[src/rtl/ir_carrier_gen.sv]
// IR carrier generator: programmable period/high-time carrier with period-aligned
// mark/space gating, deferred reloads, and edge/period strobes.
module ir_carrier_gen #(
   parameter int unsigned DIV_W          = 16,
   parameter int unsigned DEFAULT_PERIOD = 1389,
   parameter int unsigned DEFAULT_HIGH   = 694
) (
   input  logic             In_Clock,
   input  logic             Reset,
   input  logic             Enable,
   input  logic [DIV_W-1:0] Period_In,
   input  logic [DIV_W-1:0] High_In,
   input  logic             Load,
   input  logic             Mod_In,
   output logic             Out_Clock,
   output logic             Carrier_Raw,
   output logic             Half_Tick,
   output logic             Period_Tick,
   output logic             Load_Pending
);

   localparam logic [DIV_W-1:0] DEF_PERIOD = DIV_W'(DEFAULT_PERIOD);
   localparam logic [DIV_W-1:0] DEF_HIGH   = DIV_W'(DEFAULT_HIGH);

   logic [DIV_W-1:0] count_q, count_d;
   logic [DIV_W-1:0] period_act_q, period_act_d;
   logic [DIV_W-1:0] high_act_q, high_act_d;
   logic [DIV_W-1:0] shadow_period_q, shadow_period_d;
   logic [DIV_W-1:0] shadow_high_q, shadow_high_d;
   logic             load_pending_q, load_pending_d;
   logic             gate_q, gate_d;
   logic             en_q, en_d;
   logic             out_clock_q, out_clock_d;
   logic             carrier_raw_q, carrier_raw_d;
   logic             half_tick_q, half_tick_d;
   logic             period_tick_q, period_tick_d;

   logic [DIV_W-1:0] period_clamp;
   logic [DIV_W-1:0] high_clamp;

   always_comb begin
      period_clamp = (Period_In < DIV_W'(2)) ? DIV_W'(2) : Period_In;
      high_clamp   = (High_In > period_clamp) ? period_clamp : High_In;

      count_d         = count_q;
      period_act_d    = period_act_q;
      high_act_d      = high_act_q;
      shadow_period_d = shadow_period_q;
      shadow_high_d   = shadow_high_q;
      load_pending_d  = load_pending_q;
      gate_d          = gate_q;
      en_d            = Enable;

      if (!Enable) begin
         // Idle: any pending or fresh request applies immediately; a fresh Load wins.
         count_d        = '0;
         gate_d         = 1'b0;
         load_pending_d = 1'b0;
         if (Load) begin
            period_act_d = period_clamp;
            high_act_d   = high_clamp;
         end else if (load_pending_q) begin
            period_act_d = shadow_period_q;
            high_act_d   = shadow_high_q;
         end
      end else if (!en_q) begin
         count_d = '0;
         gate_d  = Mod_In;
         if (Load) begin
            shadow_period_d = period_clamp;
            shadow_high_d   = high_clamp;
            load_pending_d  = 1'b1;
         end
      end else if (count_q == period_act_q - DIV_W'(1)) begin
         count_d        = '0;
         gate_d         = Mod_In;
         load_pending_d = 1'b0;
         if (Load) begin
            period_act_d = period_clamp;
            high_act_d   = high_clamp;
         end else if (load_pending_q) begin
            period_act_d = shadow_period_q;
            high_act_d   = shadow_high_q;
         end
      end else begin
         count_d = count_q + DIV_W'(1);
         if (Load) begin
            shadow_period_d = period_clamp;
            shadow_high_d   = high_clamp;
            load_pending_d  = 1'b1;
         end
      end

      // Outputs are registered from the post-edge count and settings.
      carrier_raw_d = Enable && (count_d < high_act_d);
      out_clock_d   = carrier_raw_d && gate_d;
      period_tick_d = Enable && (count_d == period_act_d - DIV_W'(1));
      half_tick_d   = Enable && (high_act_d != '0) && (high_act_d < period_act_d) &&
                      ((count_d == '0) || (count_d == high_act_d));
   end

   always_ff @(posedge In_Clock) begin
      if (Reset) begin
         count_q         <= '0;
         period_act_q    <= DEF_PERIOD;
         high_act_q      <= DEF_HIGH;
         shadow_period_q <= DEF_PERIOD;
         shadow_high_q   <= DEF_HIGH;
         load_pending_q  <= 1'b0;
         gate_q          <= 1'b0;
         en_q            <= 1'b0;
         out_clock_q     <= 1'b0;
         carrier_raw_q   <= 1'b0;
         half_tick_q     <= 1'b0;
         period_tick_q   <= 1'b0;
      end else begin
         count_q         <= count_d;
         period_act_q    <= period_act_d;
         high_act_q      <= high_act_d;
         shadow_period_q <= shadow_period_d;
         shadow_high_q   <= shadow_high_d;
         load_pending_q  <= load_pending_d;
         gate_q          <= gate_d;
         en_q            <= en_d;
         out_clock_q     <= out_clock_d;
         carrier_raw_q   <= carrier_raw_d;
         half_tick_q     <= half_tick_d;
         period_tick_q   <= period_tick_d;
      end
   end

   assign Out_Clock    = out_clock_q;
   assign Carrier_Raw  = carrier_raw_q;
   assign Half_Tick    = half_tick_q;
   assign Period_Tick  = period_tick_q;
   assign Load_Pending = load_pending_q;

endmodule

[config.mk]
export PLATFORM = ihp-sg13g2
export DESIGN_NAME = ir_carrier_gen
export DESIGN_NICKNAME = d
export VERILOG_FILES = /design/src/rtl/ir_carrier_gen.sv
export SDC_FILE = /design/constraint.sdc
export NUM_CORES = 1
export LEC_CHECK = 0
export ABC_CLOCK_PERIOD_IN_PS = 3200
export BUFFER_PORTS_ARGS = -buffer_cell sg13g2_buf_2
export CORE_ASPECT_RATIO = 0.9
export CORE_MARGIN = 17
export CORE_UTILIZATION = 50
export DETAILED_ROUTE_END_ITERATION = 8
export GPL_TIMING_DRIVEN = 0
export PLACE_DENSITY = 0.68
export SETUP_SLACK_MARGIN = 0.02
export SYNTH_ARGS = -nofsm -noshare
export SYNTH_HDL_FRONTEND = slang
export SYNTH_SLANG_ARGS = --single-unit
[constraint.sdc]
create_clock -name In_Clock -period 3.2 [get_ports In_Clock]
set_input_delay 0.32 -clock In_Clock [delete_from_list [all_inputs] [get_ports In_Clock]]
set_output_delay 0.32 -clock In_Clock [all_outputs]
set_load 0.005 [all_outputs]
Word level (Yosys, flattened, before mapping)
Cells that the tools add are included.
{ "totals": {"output_inout_bits": 5, "word_cells": 62, "reg_bits": 87} }
{ "op_classes": {"bitwise_logic": 1, "n_mux": 27, "n_lt_le_gt_ge": 4, "addsub": 3, "reduce_logical": 11, "n_eq_ne": 4} }
{ "op_table": {"columns": ["operator", "n"], "rows": [
  ["$mux W16", 21],
  ["$eq A16 B16 Y1", 3],
  ["$lt A16 B16 Y1", 2],
  ["$sub A16 B1 Y16 const B", 2],
  ["$add A16 B1 Y16 const B", 1],
  ["$gt A16 B16 Y1", 1],
  ["$logic_not A16 Y1", 1],
  ["$lt A16 B2 Y1 const B", 1],
  ["$reduce_bool A16 Y1", 1],
  ["$logic_and A1 B1 Y1", 6],
  ["$mux W1", 6],
  ["$ne A2 B2 Y1 const B", 1],
  ["$reduce_and A2 Y1", 1],
  ["$reduce_or A2 Y1", 1],
  ["$logic_or A1 B1 Y1", 1],
  ["$not A1 Y1", 1]
]} }

Longest topological paths before layout
Gate-level depths: netlist of run 1.
{ "logic_depth": {"ltp_word": 12, "ltp_mapped": 20, "mapped_depth_nobuf": 13} }

Worst setup path after synthesis of run 1
No wires, ideal clock.
{ "synth_path": {"path_kind": "input to register", "from": "in Period_In[15]", "to": "reg half_tick_q (netlist: Half_Tick)", "stages": 17, "setup_time_ns": 0.136, "t_arrival_ns": 2.361, "setup_slack_ns": 0.703, "t_required_ns": 3.064, "n_path_buf": 4, "cell_sequence": "buf_4 xnor2_1 nand4_1 nor4_1 buf_2 and3_1 buf_4 a21oi_1 a221oi_1 a221oi_1 buf_2 xnor2_1 a221oi_1 nand4_1 nor4_1 a221oi_1 nor4_2"} }
{ "synth_between": {"elab_chain_len": 12, "elab_cells_between_ends": 19, "classes_between": "3 x order compare; 1 x eq/ne; 10 x mux; 5 x reduce/logical"} }
{ "synth_lines": {"columns": ["element", "line", "source"], "rows": [
  ["start: declaration", "11", "input logic [DIV_W-1:0] Period_In,"],
  ["$lt A16 B2 Y1", "42", "period_clamp = (Period_In < DIV_W'(2)) ? DIV_W'(2) : Period_In;"],
  ["$mux W16 *", "42", null],
  ["branches (longest 9 deep; another with $gt A16 B16 Y1)", null, null],
  ["$logic_and A1 B1 Y1 *", "98", "half_tick_d = Enable && (high_act_d != '0) && (high_act_d < period_act_d) &&"],
  ["end signal: assignment", "127", "half_tick_q <= half_tick_d;"],
  ["end: declaration", "35", "logic half_tick_q, half_tick_d;"]
]} }
Mark *: on every way between the ends.
A chain may end at the register's enable or synchronous reset.

Worst setup path after layout of run 1
{ "layout_path": {"from": "reg period_act_q[5]", "to": "reg carrier_raw_q (netlist: Carrier_Raw)"} }
{ "layout_between": {"elab_chain_len": 7, "elab_cells_between_ends": 10, "classes_between": "1 x add/sub; 1 x order compare; 1 x eq/ne; 6 x mux; 1 x reduce/logical"} }
{ "layout_lines": {"columns": ["element", "line", "source"], "rows": [
  ["start: declaration", "26", "logic [DIV_W-1:0] period_act_q, period_act_d;"],
  ["start signal: assignment", "118", "period_act_q <= period_act_d;"],
  ["$sub A16 B1 Y16 *", "74", "end else if (count_q == period_act_q - DIV_W'(1)) begin"],
  ["$eq A16 B16 Y1 *", "74", null],
  ["$mux W16", "74", null],
  ["$mux W16", "66", "end else if (!en_q) begin"],
  ["$mux W16", "54", "if (!Enable) begin"],
  ["$lt A16 B16 Y1 *", "95", "carrier_raw_d = Enable && (count_d < high_act_d);"],
  ["$logic_and A1 B1 Y1 *", "95", null],
  ["end signal: assignment", "126", "carrier_raw_q <= carrier_raw_d;"],
  ["end: declaration", "34", "logic carrier_raw_q, carrier_raw_d;"]
]} }
Every way passes the cells marked *; elsewhere a longest branch is shown, timed or not.

==> metrics.md, run 1 <==
| Metric | Value |
|---|---|
| Most frequent cells in the layout | `buf_1 (141), nand2_1 (119), nor2_1 (91)` |
| Die W | `~210 um` |
| CTS Buf Count | `17` |
| GRT overflow | `0` |
| Via count | `between 8000 and 9000` |
| Leakage | `around 680 nW` |
| Initial core utilization | `approximately half` |
| Reg2Reg Depth | `27` |
| R2R Path End | `Carrier_Raw` |
| Final GP Congestion | `0.540` |
| CTS tree | `done` |
| Max cap viols | `0` |
| Synth warnings | `1` |
| Slowest-stage cell, CP | `dfrbpq_2` |
| Final hold vios | `0` |
| Crit share post-route | `a little over nine tenths` |
| Worst path required time | `around 3.4 ns` |
| Status | `finished, violations left` |
| Clock Tree Root | `buf_8` |
| Hold path start | `Period_In[12]` |
| Final setup viols | `0` |
| FF+latch count, synth | `87` |
| Vias per cell | `6.43` |
| Post-synthesis cell area | `~13000 um2` |
| Arr. time, crit path | `3.32 ns` |
| Pwr dens | `198 nW/um2` |
| Gr usage total | `12.6%` |
| Share of layout cells above drive strength 1 | `11.8%` |
| Post-Layout Cell Count | `1295` |
| Final #Nets | `around 1300` |
| Setup slack, reg-to-reg | `0.08 ns` |
| Critical R2R Launch | `period_act_q[5]` |
| Rel. slew slack | `between 80 and 90%` |
| Final min period | `around 3.1 ns` |
| Max-fanout violation count | `1` |
| H-tree Lvls | `4` |
| Crit Path Max Fanout | `7` |
| Complex-gate fraction of the synthesized area | `~18%` |
| Failing checks | `fanout limit` |
| DRT Wirelength | `around 37000 um` |
| # Taps | `0` |
| Fillers | `between 1000 and 1500` |
| Worst slew pin tran | `~0.36 ns` |
| Largest net degree at the start of global routing | `17` |
| Routed WL per cell | `around 29 um` |
| PnR worst setup slack | `about 0.076 ns` |
| Clock Sink Count | `slightly below 90` |
| Row cnt | `40` |
| Gate Count Post-Synth | `just over 1000` |
| FMAX | `0.320 GHz` |
| Port Buffers | `24` |
| Post-route antenna net violation count | `0` |
| First-pass GRT wire length | `roughly 55000 um` |
| Post-Place Setup Slack | `-0.534 ns` |
| Clock Skew | `0.0146 ns` |
| Most common cell after layout, fill and taps aside | `buf_1` |
| Clock-pin slew on the worst setup and hold paths | `roughly 0.030 ns` |
| Startpoint types | `flip-flop` |
| First drt pass iteration count | `7` |
| Post-synthesis mux area share | `between 1.5 and 2%` |
| Synth unique cells | `35` |
| Area Overhead vs Synth | `21.9%` |
| 1st-iter DRT viols | `686` |
| Ant diodes | `0` |
| Xor/xnor share of the synthesized area | `between 5 and 6%` |
| Hold Path End | `shadow_period_q[12]` |
| Antenna violations before repair | `0` |
| Max Slew Vio Count | `0` |
| Vias in the first global route | `~7900` |
| Placed insts | `between 1000 and 1500` |
| Biggest cell delay along the critical path | `around 0.18 ns` |
| VDD IR max | `3.26 mV` |
| Largest family of logic cells by synthesized area | `simple AND/OR/NAND/NOR gates` |
| Post-DP HPWL | `just under 30000 um` |
| CORE AREA | `between 20000 and 30000 um2` |
| Hold/Removal Path Class | `in -> reg` |
| Min-Delay Path Depth | `3` |
| Sequential area share after synthesis | `about a third` |
| Ys flop type | `dfrbpq_1` |
| RSZ-0062 raised after global routing | `yes` |
| DR DRC count | `0` |
| Die Y | `190 um` |
| Worst setup EP type | `flip-flop` |
| IO Count | `between 40 and 50` |
| Worst path most repeated cell | `buf_1` |
| Mean post-synth cell area | `13.0 um2` |
| Critical path type | `reg -> reg` |
| Post-synthesis simple-gate area fraction | `33.1%` |
| Die Area | `39200 um2` |
| Clk Latency, worst-skew pair | `around 0.31 ns` |
| Clock Tree Buf Depth | `2` |
-- Yosys cell counts (all sizes together), types with 14 or more instances --
cell type	number	area share [%]
xnor2	39	4.2
and2	28	1.9
nand4	39	3.2
nor3	34	2.4
nor4	16	1.6
mux2	14	1.9
nor2	95	5.2
nand2	124	6.7
or2	14	0.95
o21ai	57	3.8
inv	62	2.5
buf	107	7.2
xor2	15	1.6
a21oi	56	3.9
a221oi	41	4.4
dfrbpq	87	32
nand3	44	3.0
nand2b	38	2.6
a22oi	43	3.5
a21o	21	2.0
-- flip-flops by register name, summed over array words and instances, names as in the netlist, 16 cells and up --
| name | flops |
|---|---|
| count_q | 16 |
| high_act_q | 16 |
| period_act_q | 16 |
| shadow_high_q | 16 |
| shadow_period_q | 16 |
-- logic make-up (layout without fill, tap and decap cells) --
logic type / after synthesis / count (layout)
AOI/OAI and AO/OA: 218 / 218
xor gates and xnor gates: 54 / 54
buffers and inverters: 169 / 341
DFF: 87 / 87
muxes: 14 / 14
other: 1 / 87
and+or+nand+nor: 494 / 494
-- worst max-delay path, delay by kind of cell, from the launching register on --
kind                   cells  cell delay (ns)
AO/OA/AOI/OAI              6             0.78
flip-flops                 1             0.18
AND/OR/NAND/NOR            6             0.67
buffers and inverters     15             1.39
-- final cells by class --
| class | instances | area, um2 | share of cell area (%) |
|---|---|---|---|
| plain buffers | 106 | 1030 | 6.30 |
| flip-flops and latches | 87 | 4260 | 26.0 |
| repair buffers | 147 | 1390 | 8.50 |
| clock inverters | 9 | 49.0 | 0.299 |
| multi-input cells | 780 | 7920 | 48.4 |
| clock buffers | 17 | 749 | 4.58 |
| tie cells | 87 | 631 | 3.86 |
| inverters | 62 | 337 | 2.06 |
-- repair_timing --
action / in CTS / in global routing
hold endpoints to repair: 0 / 0
resized for setup: 32 / 38
setup buffers: 29 / 46
hold buffers: 0 / 0
pin swaps: 19 / 31
setup endpoints to repair: 5 / 12
-- per-layer routing --
metal   up-vias  GRT usage (%)  wire length, um
Metal2     3825           26.7            16700
Metal3      386           23.2            18300
Metal5        -         0.0451              213
Metal1     4086              -                -
Metal4       25          0.525             2260
-- per-stage QoR --
step                      total power, mW  TNS, ns  instance area, um2  hold slack (ns)  util (%)
after global routing                 3.35   -0.259               16400            0.197      62.8
after floorplan                      1.88        0               14100            0.276         -
after detailed placement             2.03    -1.64               14600            0.294      56.2
final                                3.24        0               16400            0.226      62.8
after global placement               2.01        0               14300            0.287      54.8
after CTS                            3.19        0               15800            0.203      60.5
-- power by group --
part / internal [mW] / switching [mW] / total, mW
Clock: 0.757 / 0.373 / 1.13
Sequential: 1.51 / 0.0210 / 1.53
Combinational: 0.237 / 0.350 / 0.587
Total: 2.50 / 0.743 / 3.24
-- worst max path at each step --
stage | startpoint | to | slack, ns
4_1_cts | period_act_q[6] | Half_Tick | 0.02
6_report | period_act_q[5] | Carrier_Raw | 0.08
5_1_grt | period_act_q[5] | Half_Tick | -0.10
3_3_place_gp | Period_In[15] | Half_Tick | 0.01
2_1_floorplan | Period_In[15] | Half_Tick | 0.70
3_5_place_dp | period_act_q[5] | Half_Tick | -0.53
(Power assumes the default switching activity.)
==> run 2: changes to the inputs <==
--- a/config.mk
+++ b/config.mk
@@ -13,7 +13,7 @@
 export DETAILED_ROUTE_END_ITERATION = 8
 export GPL_TIMING_DRIVEN = 0
 export PLACE_DENSITY = 0.68
-export SETUP_SLACK_MARGIN = 0.02
+export SETUP_SLACK_MARGIN = 0.3
 export SYNTH_ARGS = -nofsm -noshare
 export SYNTH_HDL_FRONTEND = slang
 export SYNTH_SLANG_ARGS = --single-unit
==> run 2 against run 1 <==
- the flow still finishes with violations (fanout limit)
- power increased by 0.22%
- clock skew decreased by 0.0013 ns
- worst hold slack about the same
- setup slack got worse by 0.065 ns
- first-iteration DRC count decreased by 6.7%
- die area unchanged
- maximum frequency decreased by 2.0%
- via count increased by 0.73%
- count of clock-buffer cells in the layout unchanged
- sequential share of layout area decreased by 0.19 points
- design area increased by 0.74%
- cell count increased by 0.69%
- largest power group unchanged
==> metrics.md, run 2 (synthesized netlist as in run 1, its figures left out) <==
| Metric | Value |
|---|---|
| Status | `finished, violations left` |
| Failing checks | `fanout limit` |
| H-tree Lvls | `4` |
| # Taps | `0` |
| Pwr dens | `197 nW/um2` |
| Final Cell Area | `16500 um2` |
| Port Buffers | `24` |
| Max-fanout violation count | `1` |
| Hold path start | `Period_In[12]` |
| PnR worst setup slack | `about 0.011 ns` |
| Final #Nets | `between 1000 and 1500` |
| RSZ-0062 raised after global routing | `yes` |
| Vias per cell | `6.43` |
| Clock Tree Buf Depth | `2` |
| Post-Place Setup Slack | `-0.534 ns` |
| Via count | `roughly 8400` |
| VDD IR max | `between 4 and 5 mV` |
| Worst slew pin tran | `around 0.33 ns` |
| Slowest-stage cell, CP | `dfrbpq_1` |
| Area Overhead vs Synth | `22.8%` |
| Sequential power share | `47.0%` |
| Die Y | `about 190 um` |
| Post-DP HPWL | `around 29000 um` |
| Row cnt | `40` |
| Vias in the first global route | `a little over 8000` |
| FMAX | `about 0.31 GHz` |
| Switching power | `about 740 uW` |
| Leakage | `681 nW` |
| CORE AREA | `between 20000 and 30000 um2` |
| Placed instance area | `14600 um2` |
| Gr usage total | `12.9%` |
| Most common cell after layout, fill and taps aside | `buf_1` |
| Max Slew Vio Count | `0` |
| Crit share post-route | `between 90 and 100%` |
| Final setup viols | `0` |
| Crit Path Max Fanout | `8` |
| Placed insts | `~1200` |
| Largest net degree at the start of global routing | `17` |
| GRT overflow | `0` |
| Clock Skew | `roughly 0.013 ns` |
| Internal | `2.51 mW` |
| Max cap viols | `0` |
| Die W | `between 200 and 250 um` |
| 1st-iter DRT viols | `640` |
| First drt pass iteration count | `5` |
| Worst setup EP type | `flip-flop` |
| Final GP Congestion | `between 0.5 and 0.6` |
| Final min period | `3.19 ns` |
| Clock Sink Count | `87` |
| Most frequent cells in the layout | `buf_1 (145), nand2_1 (118), nor2_1 (92)` |
| Critical path type | `reg -> reg` |
| Biggest cell delay along the critical path | `around 0.25 ns` |
| Share of layout cells above drive strength 1 | `12.3%` |
| Worst path required time | `~3.3 ns` |
| Die Area | `a little under 40000 um2` |
| Final core utilization | `between 60% and 70%` |
| WHS | `approximately 0.23 ns` |
| CTS tree | `done` |
| Initial core utilization | `51.6%` |
| CTS Buf Count | `17` |
| Clk Latency, worst-skew pair | `0.31 ns` |
| Critical R2R Launch | `period_act_q[3]` |
| Post-Layout Cell Count | `about 1300` |
| Worst setup path start | `period_act_q[3]` |
| Arr. time, crit path | `3.33 ns` |
| DR DRC count | `0` |
| Worst Path Buf+Inv | `13` |
| Rel. slew slack | `86.9%` |
| Startpoint types | `flip-flop` |
| Routed WL per cell | `28.9 um` |
| Post-route antenna net violation count | `0` |
| Clock Tree Root | `buf_8` |
| Comb pwr share | `a little under a fifth` |
| Antenna violations before repair | `0` |
| Crit path max-delay family | `buffers and inverters` |
| First-pass GRT wire length | `about 57000 um` |
| Final hold vios | `0` |
| Hold/Removal Path Class | `in -> reg` |
| Worst path most repeated cell | `buf_2` |
| Clock-pin slew on the worst setup and hold paths | `around 0.030 ns` |
| IO Count | `42` |
| Ant diodes | `0` |
| Clock share of power | `around 35%` |
| Switching Share | `between 20% and 30%` |
| Hold Buf Count CTS | `0` |
| DRT Wirelength | `37700 um` |
==> run 2: final timing paths <==
check	end	slack, ns	cells after the start
hold / removal	shadow_period_q[12]	0.23	3
setup reg to reg	Half_Tick	0.01	25
hold reg to reg	shadow_period_q[11]	0.30	2
setup / recovery	Half_Tick	0.01	25
==> run 2: power groups by stage <==
stage	combinational [mW]	sequential [mW]	clock, mW
global placement	0.470	1.54	0
global route	0.647	1.53	1.18
detailed placement	0.494	1.54	0
floorplan	0.345	1.53	0
finish	0.598	1.53	1.13
CTS	0.560	1.53	1.14
==> run 2: stage by stage <==
| stage | power [mW] | TNS [ns] |
|---|---|---|
| after floorplan | 1.88 | 0 |
| after global placement | 2.01 | 0 |
| after detailed placement | 2.03 | -1.64 |
| after CTS | 3.23 | 0 |
| after global routing | 3.36 | -0.371 |
| final | 3.25 | 0 |
==> run 2: repair_timing <==
action / in CTS / in global routing
resized for setup: 69 / 20
pin swaps: 36 / 20
setup endpoints to repair: 37 / 29
gates cloned: 0 / 0
setup buffers: 66 / 16
==> run 2: tightest hold or removal path, cell delays in order <==
cell	delay (ns)
buf_4	0.07
nand2_1	0.04
a21oi_1	0.05
==> run 2: cell type report <==
type | count | area (um2)
buffer | 107 | 1040
inverter | 62 | 337
fill | 1443 | 9560
clock inverter | 9 | 49.0
timing repair buffer | 155 | 1490
clock buffer | 17 | 749
multi-input combinational | 780 | 7940
tie | 87 | 631
sequential | 87 | 4260
==> run 2: per-layer routing <==
metal | track usage, % | up-vias | wire length, um
Metal4 | 0.581 | 27 | 2110
Metal3 | 23.4 | 375 | 18500
Metal1 | - | 4101 | -
Metal2 | 27.6 | 3880 | 16900
Metal5 | 0.162 | - | 300
==> run 3: changes to the inputs <==
--- a/config.mk
+++ b/config.mk
@@ -9,10 +9,10 @@
 export BUFFER_PORTS_ARGS = -buffer_cell sg13g2_buf_2
 export CORE_ASPECT_RATIO = 0.9
 export CORE_MARGIN = 17
-export CORE_UTILIZATION = 50
+export CORE_UTILIZATION = 45
 export DETAILED_ROUTE_END_ITERATION = 8
 export GPL_TIMING_DRIVEN = 0
-export PLACE_DENSITY = 0.68
+export PLACE_DENSITY = 0.73
 export SETUP_SLACK_MARGIN = 0.3
 export SYNTH_ARGS = -nofsm -noshare
 export SYNTH_HDL_FRONTEND = slang
==> run 3 against run 2 <==
- the flow still finishes with violations (fanout limit)
- sequential power hardly changed
- first-iteration DRC count is 1.6% higher
- cell count is 1.2% lower
- largest cell class unchanged
==> metrics.md, run 3 (synthesized netlist as in run 1, its figures left out) <==
| Metric | Value |
|---|---|
| Status | `finished, violations left` |
| Failing checks | `fanout limit` |
| Antenna violations before repair | `0` |
| Initial core utilization | `about 47%` |
| Worst slew pin tran | `approximately 0.33 ns` |
| Setup slack, reg-to-reg | `between 0.09 and 0.1 ns` |
| Hold Buf Count CTS | `0` |
| WHS | `0.216 ns` |
| Clock Tree Buf Depth | `2` |
| Critical R2R Launch | `period_act_q[5]` |
| Via count | `8292` |
| Crit share post-route | `97.2%` |
| Gr usage total | `between 10 and 15%` |
| Post-DP HPWL | `between 20000 and 30000 um` |
| # Taps | `0` |
| Final Cell Area | `approximately 16000 um2` |
| DR DRC count | `0` |
| First-pass GRT wire length | `between 50000 and 60000 um` |
| Startpoint types | `flip-flop` |
| Final #Nets | `1318` |
| Ant diodes | `0` |
| Biggest cell delay along the critical path | `roughly 0.21 ns` |
| Final min period | `a little over 3 ns` |
| Worst path required time | `3.38 ns` |
| R2R Path End | `Out_Clock` |
| Crit-path cells | `buf_8 > nor4_2 > nand4_1 > buf_2 > or4_1 > buf_8 > buf_8 > a221oi_1 > buf_2 > a22oi_1 > buf_4 > buf_16 > a221oi_1 > buf_2 > xnor2_1 > a221oi_1 > nand4_1 > buf_2 > buf_1 > buf_1 > buf_1 > buf_1 > a221oi_1 > nor2_1` |
| Vias in the first global route | `~8000` |
| Pwr dens | `roughly 200 nW/um2` |
| Area Overhead vs Synth | `22.2%` |
| Fillers | `1622` |
| Hold/Removal Path Class | `in -> reg` |
| Max cap viols | `0` |
| CTS Buf Count | `17` |
| Post-route antenna net violation count | `0` |
| Arr. time, crit path | `about 3.3 ns` |
| Final setup viols | `0` |
| First drt pass iteration count | `5` |
| VDD IR max | `~4.6 mV` |
| Hold Path End | `shadow_period_q[14]` |
| Clock Sink Count | `87` |
| CORE AREA | `28800 um2` |
| Max Slew Vio Count | `0` |
| Largest net degree at the start of global routing | `17` |
| RSZ-0062 raised after global routing | `yes` |
| 1st-iter DRT viols | `650` |
| Crit Path Max Fanout | `8` |
| GRT overflow | `0` |
| Worst setup EP type | `flip-flop` |
| Final GP Congestion | `around 0.54` |
| Clock-pin slew on the worst setup and hold paths | `about 0.030 ns` |
| Critical path type | `reg -> reg` |
| Die Y | `roughly 200 um` |
| Most frequent cells in the layout | `buf_1 (136), nand2_1 (119), nor2_1 (91)` |
| Vias per cell | `6.44` |
| H-tree Lvls | `4` |
| Row cnt | `between 40 and 50` |
| Slowest-stage cell, CP | `or4_1` |
| Routed WL per cell | `between 20 and 30 um` |
| Most common cell after layout, fill and taps aside | `buf_1` |
| Reg2Reg Depth | `24` |
| Min-Delay Path Depth | `3` |
| FMAX | `~0.32 GHz` |
| Max-fanout violation count | `1` |
| Leakage | `862 nW` |
| Hold path start | `Period_In[14]` |
| CTS tree | `done` |
| Clock Skew | `around 0.0059 ns` |
| DRT Wirelength | `approximately 37000 um` |
| Die W | `roughly 220 um` |
| Placed instance area | `between 10000 and 15000 um2` |
| Port Buffers | `24` |
| Rel. slew slack | `around 87%` |
| Clk Latency, worst-skew pair | `0.31 ns` |
| Tot Pwr | `around 3.2 mW` |
| Die Area | `approximately 43000 um2` |
| Clock Tree Root | `buf_8` |
| Final hold vios | `0` |
| Share of layout cells above drive strength 1 | `about an eighth` |
| IO Count | `between 40 and 50` |
## run 3: timing repair
| item | CTS | global route |
|---|---|---|
| setup endpoints to repair | 40 | 27 |
| cloned | 0 | 0 |
| pin swaps | 39 | 15 |
| resized for setup | 74 | 11 |
| setup buffers | 55 | 11 |
## run 3: how the worst max path moves through the flow
stage | startpoint | endpoint | slack (ns) | cells past startpoint
after floorplan | Period_In[15] | Half_Tick | 0.70 | 17
after global placement | Period_In[15] | Half_Tick | 0.01 | 16
after detailed placement | period_act_q[5] | Half_Tick | -0.60 | 23
after CTS | period_act_q[6] | Out_Clock | 0.24 | 25
after global routing | period_act_q[5] | Out_Clock | -0.09 | 25
final | period_act_q[5] | Out_Clock | 0.09 | 24
## run 3: metrics by stage
step	utilization, %	std cells	setup TNS (ns)	setup slack (ns)
floorplan	-	1123	0	0.703
global placement	49.6	1147	0	0.0120
detailed placement	50.8	1196	-2.02	-0.603
CTS	56.6	1277	0	0.239
global route	57.0	1288	-0.310	-0.0930
finish	57.0	1288	0	0.0901
## run 3: layout make-up
type	count	area (um2)	area share (%)
Multi-Input combinational cell	780	7910	48.2
Sequential cell	87	4260	26.0
Timing Repair Buffer	139	1370	8.35
Buffer	107	1100	6.70
Clock buffer	17	749	4.57
Tie cell	87	631	3.85
Inverter	62	337	2.06
Clock inverter	9	49.0	0.298
## run 3: power breakdown
part | internal [mW] | switching [mW]
sequential | 1.51 | 0.0208
clock | 0.758 | 0.375
combinational | 0.239 | 0.349
## run 3: critical path, delay by kind of cell, from the launching register on
kind / cells / cell delay, ns
flops: 1 / 0.18
simple gates: 5 / 0.78
compound gates: 5 / 0.70
buf+inv: 13 / 1.25
xor+xnor: 1 / 0.07
## run 3: layer usage
layer / global-route usage (%) / wire length [um]
Metal3: 20.1 / 17800
Metal4: 0.427 / 2610
Metal5: 0.0241 / 270
Metal2: 26.6 / 16500
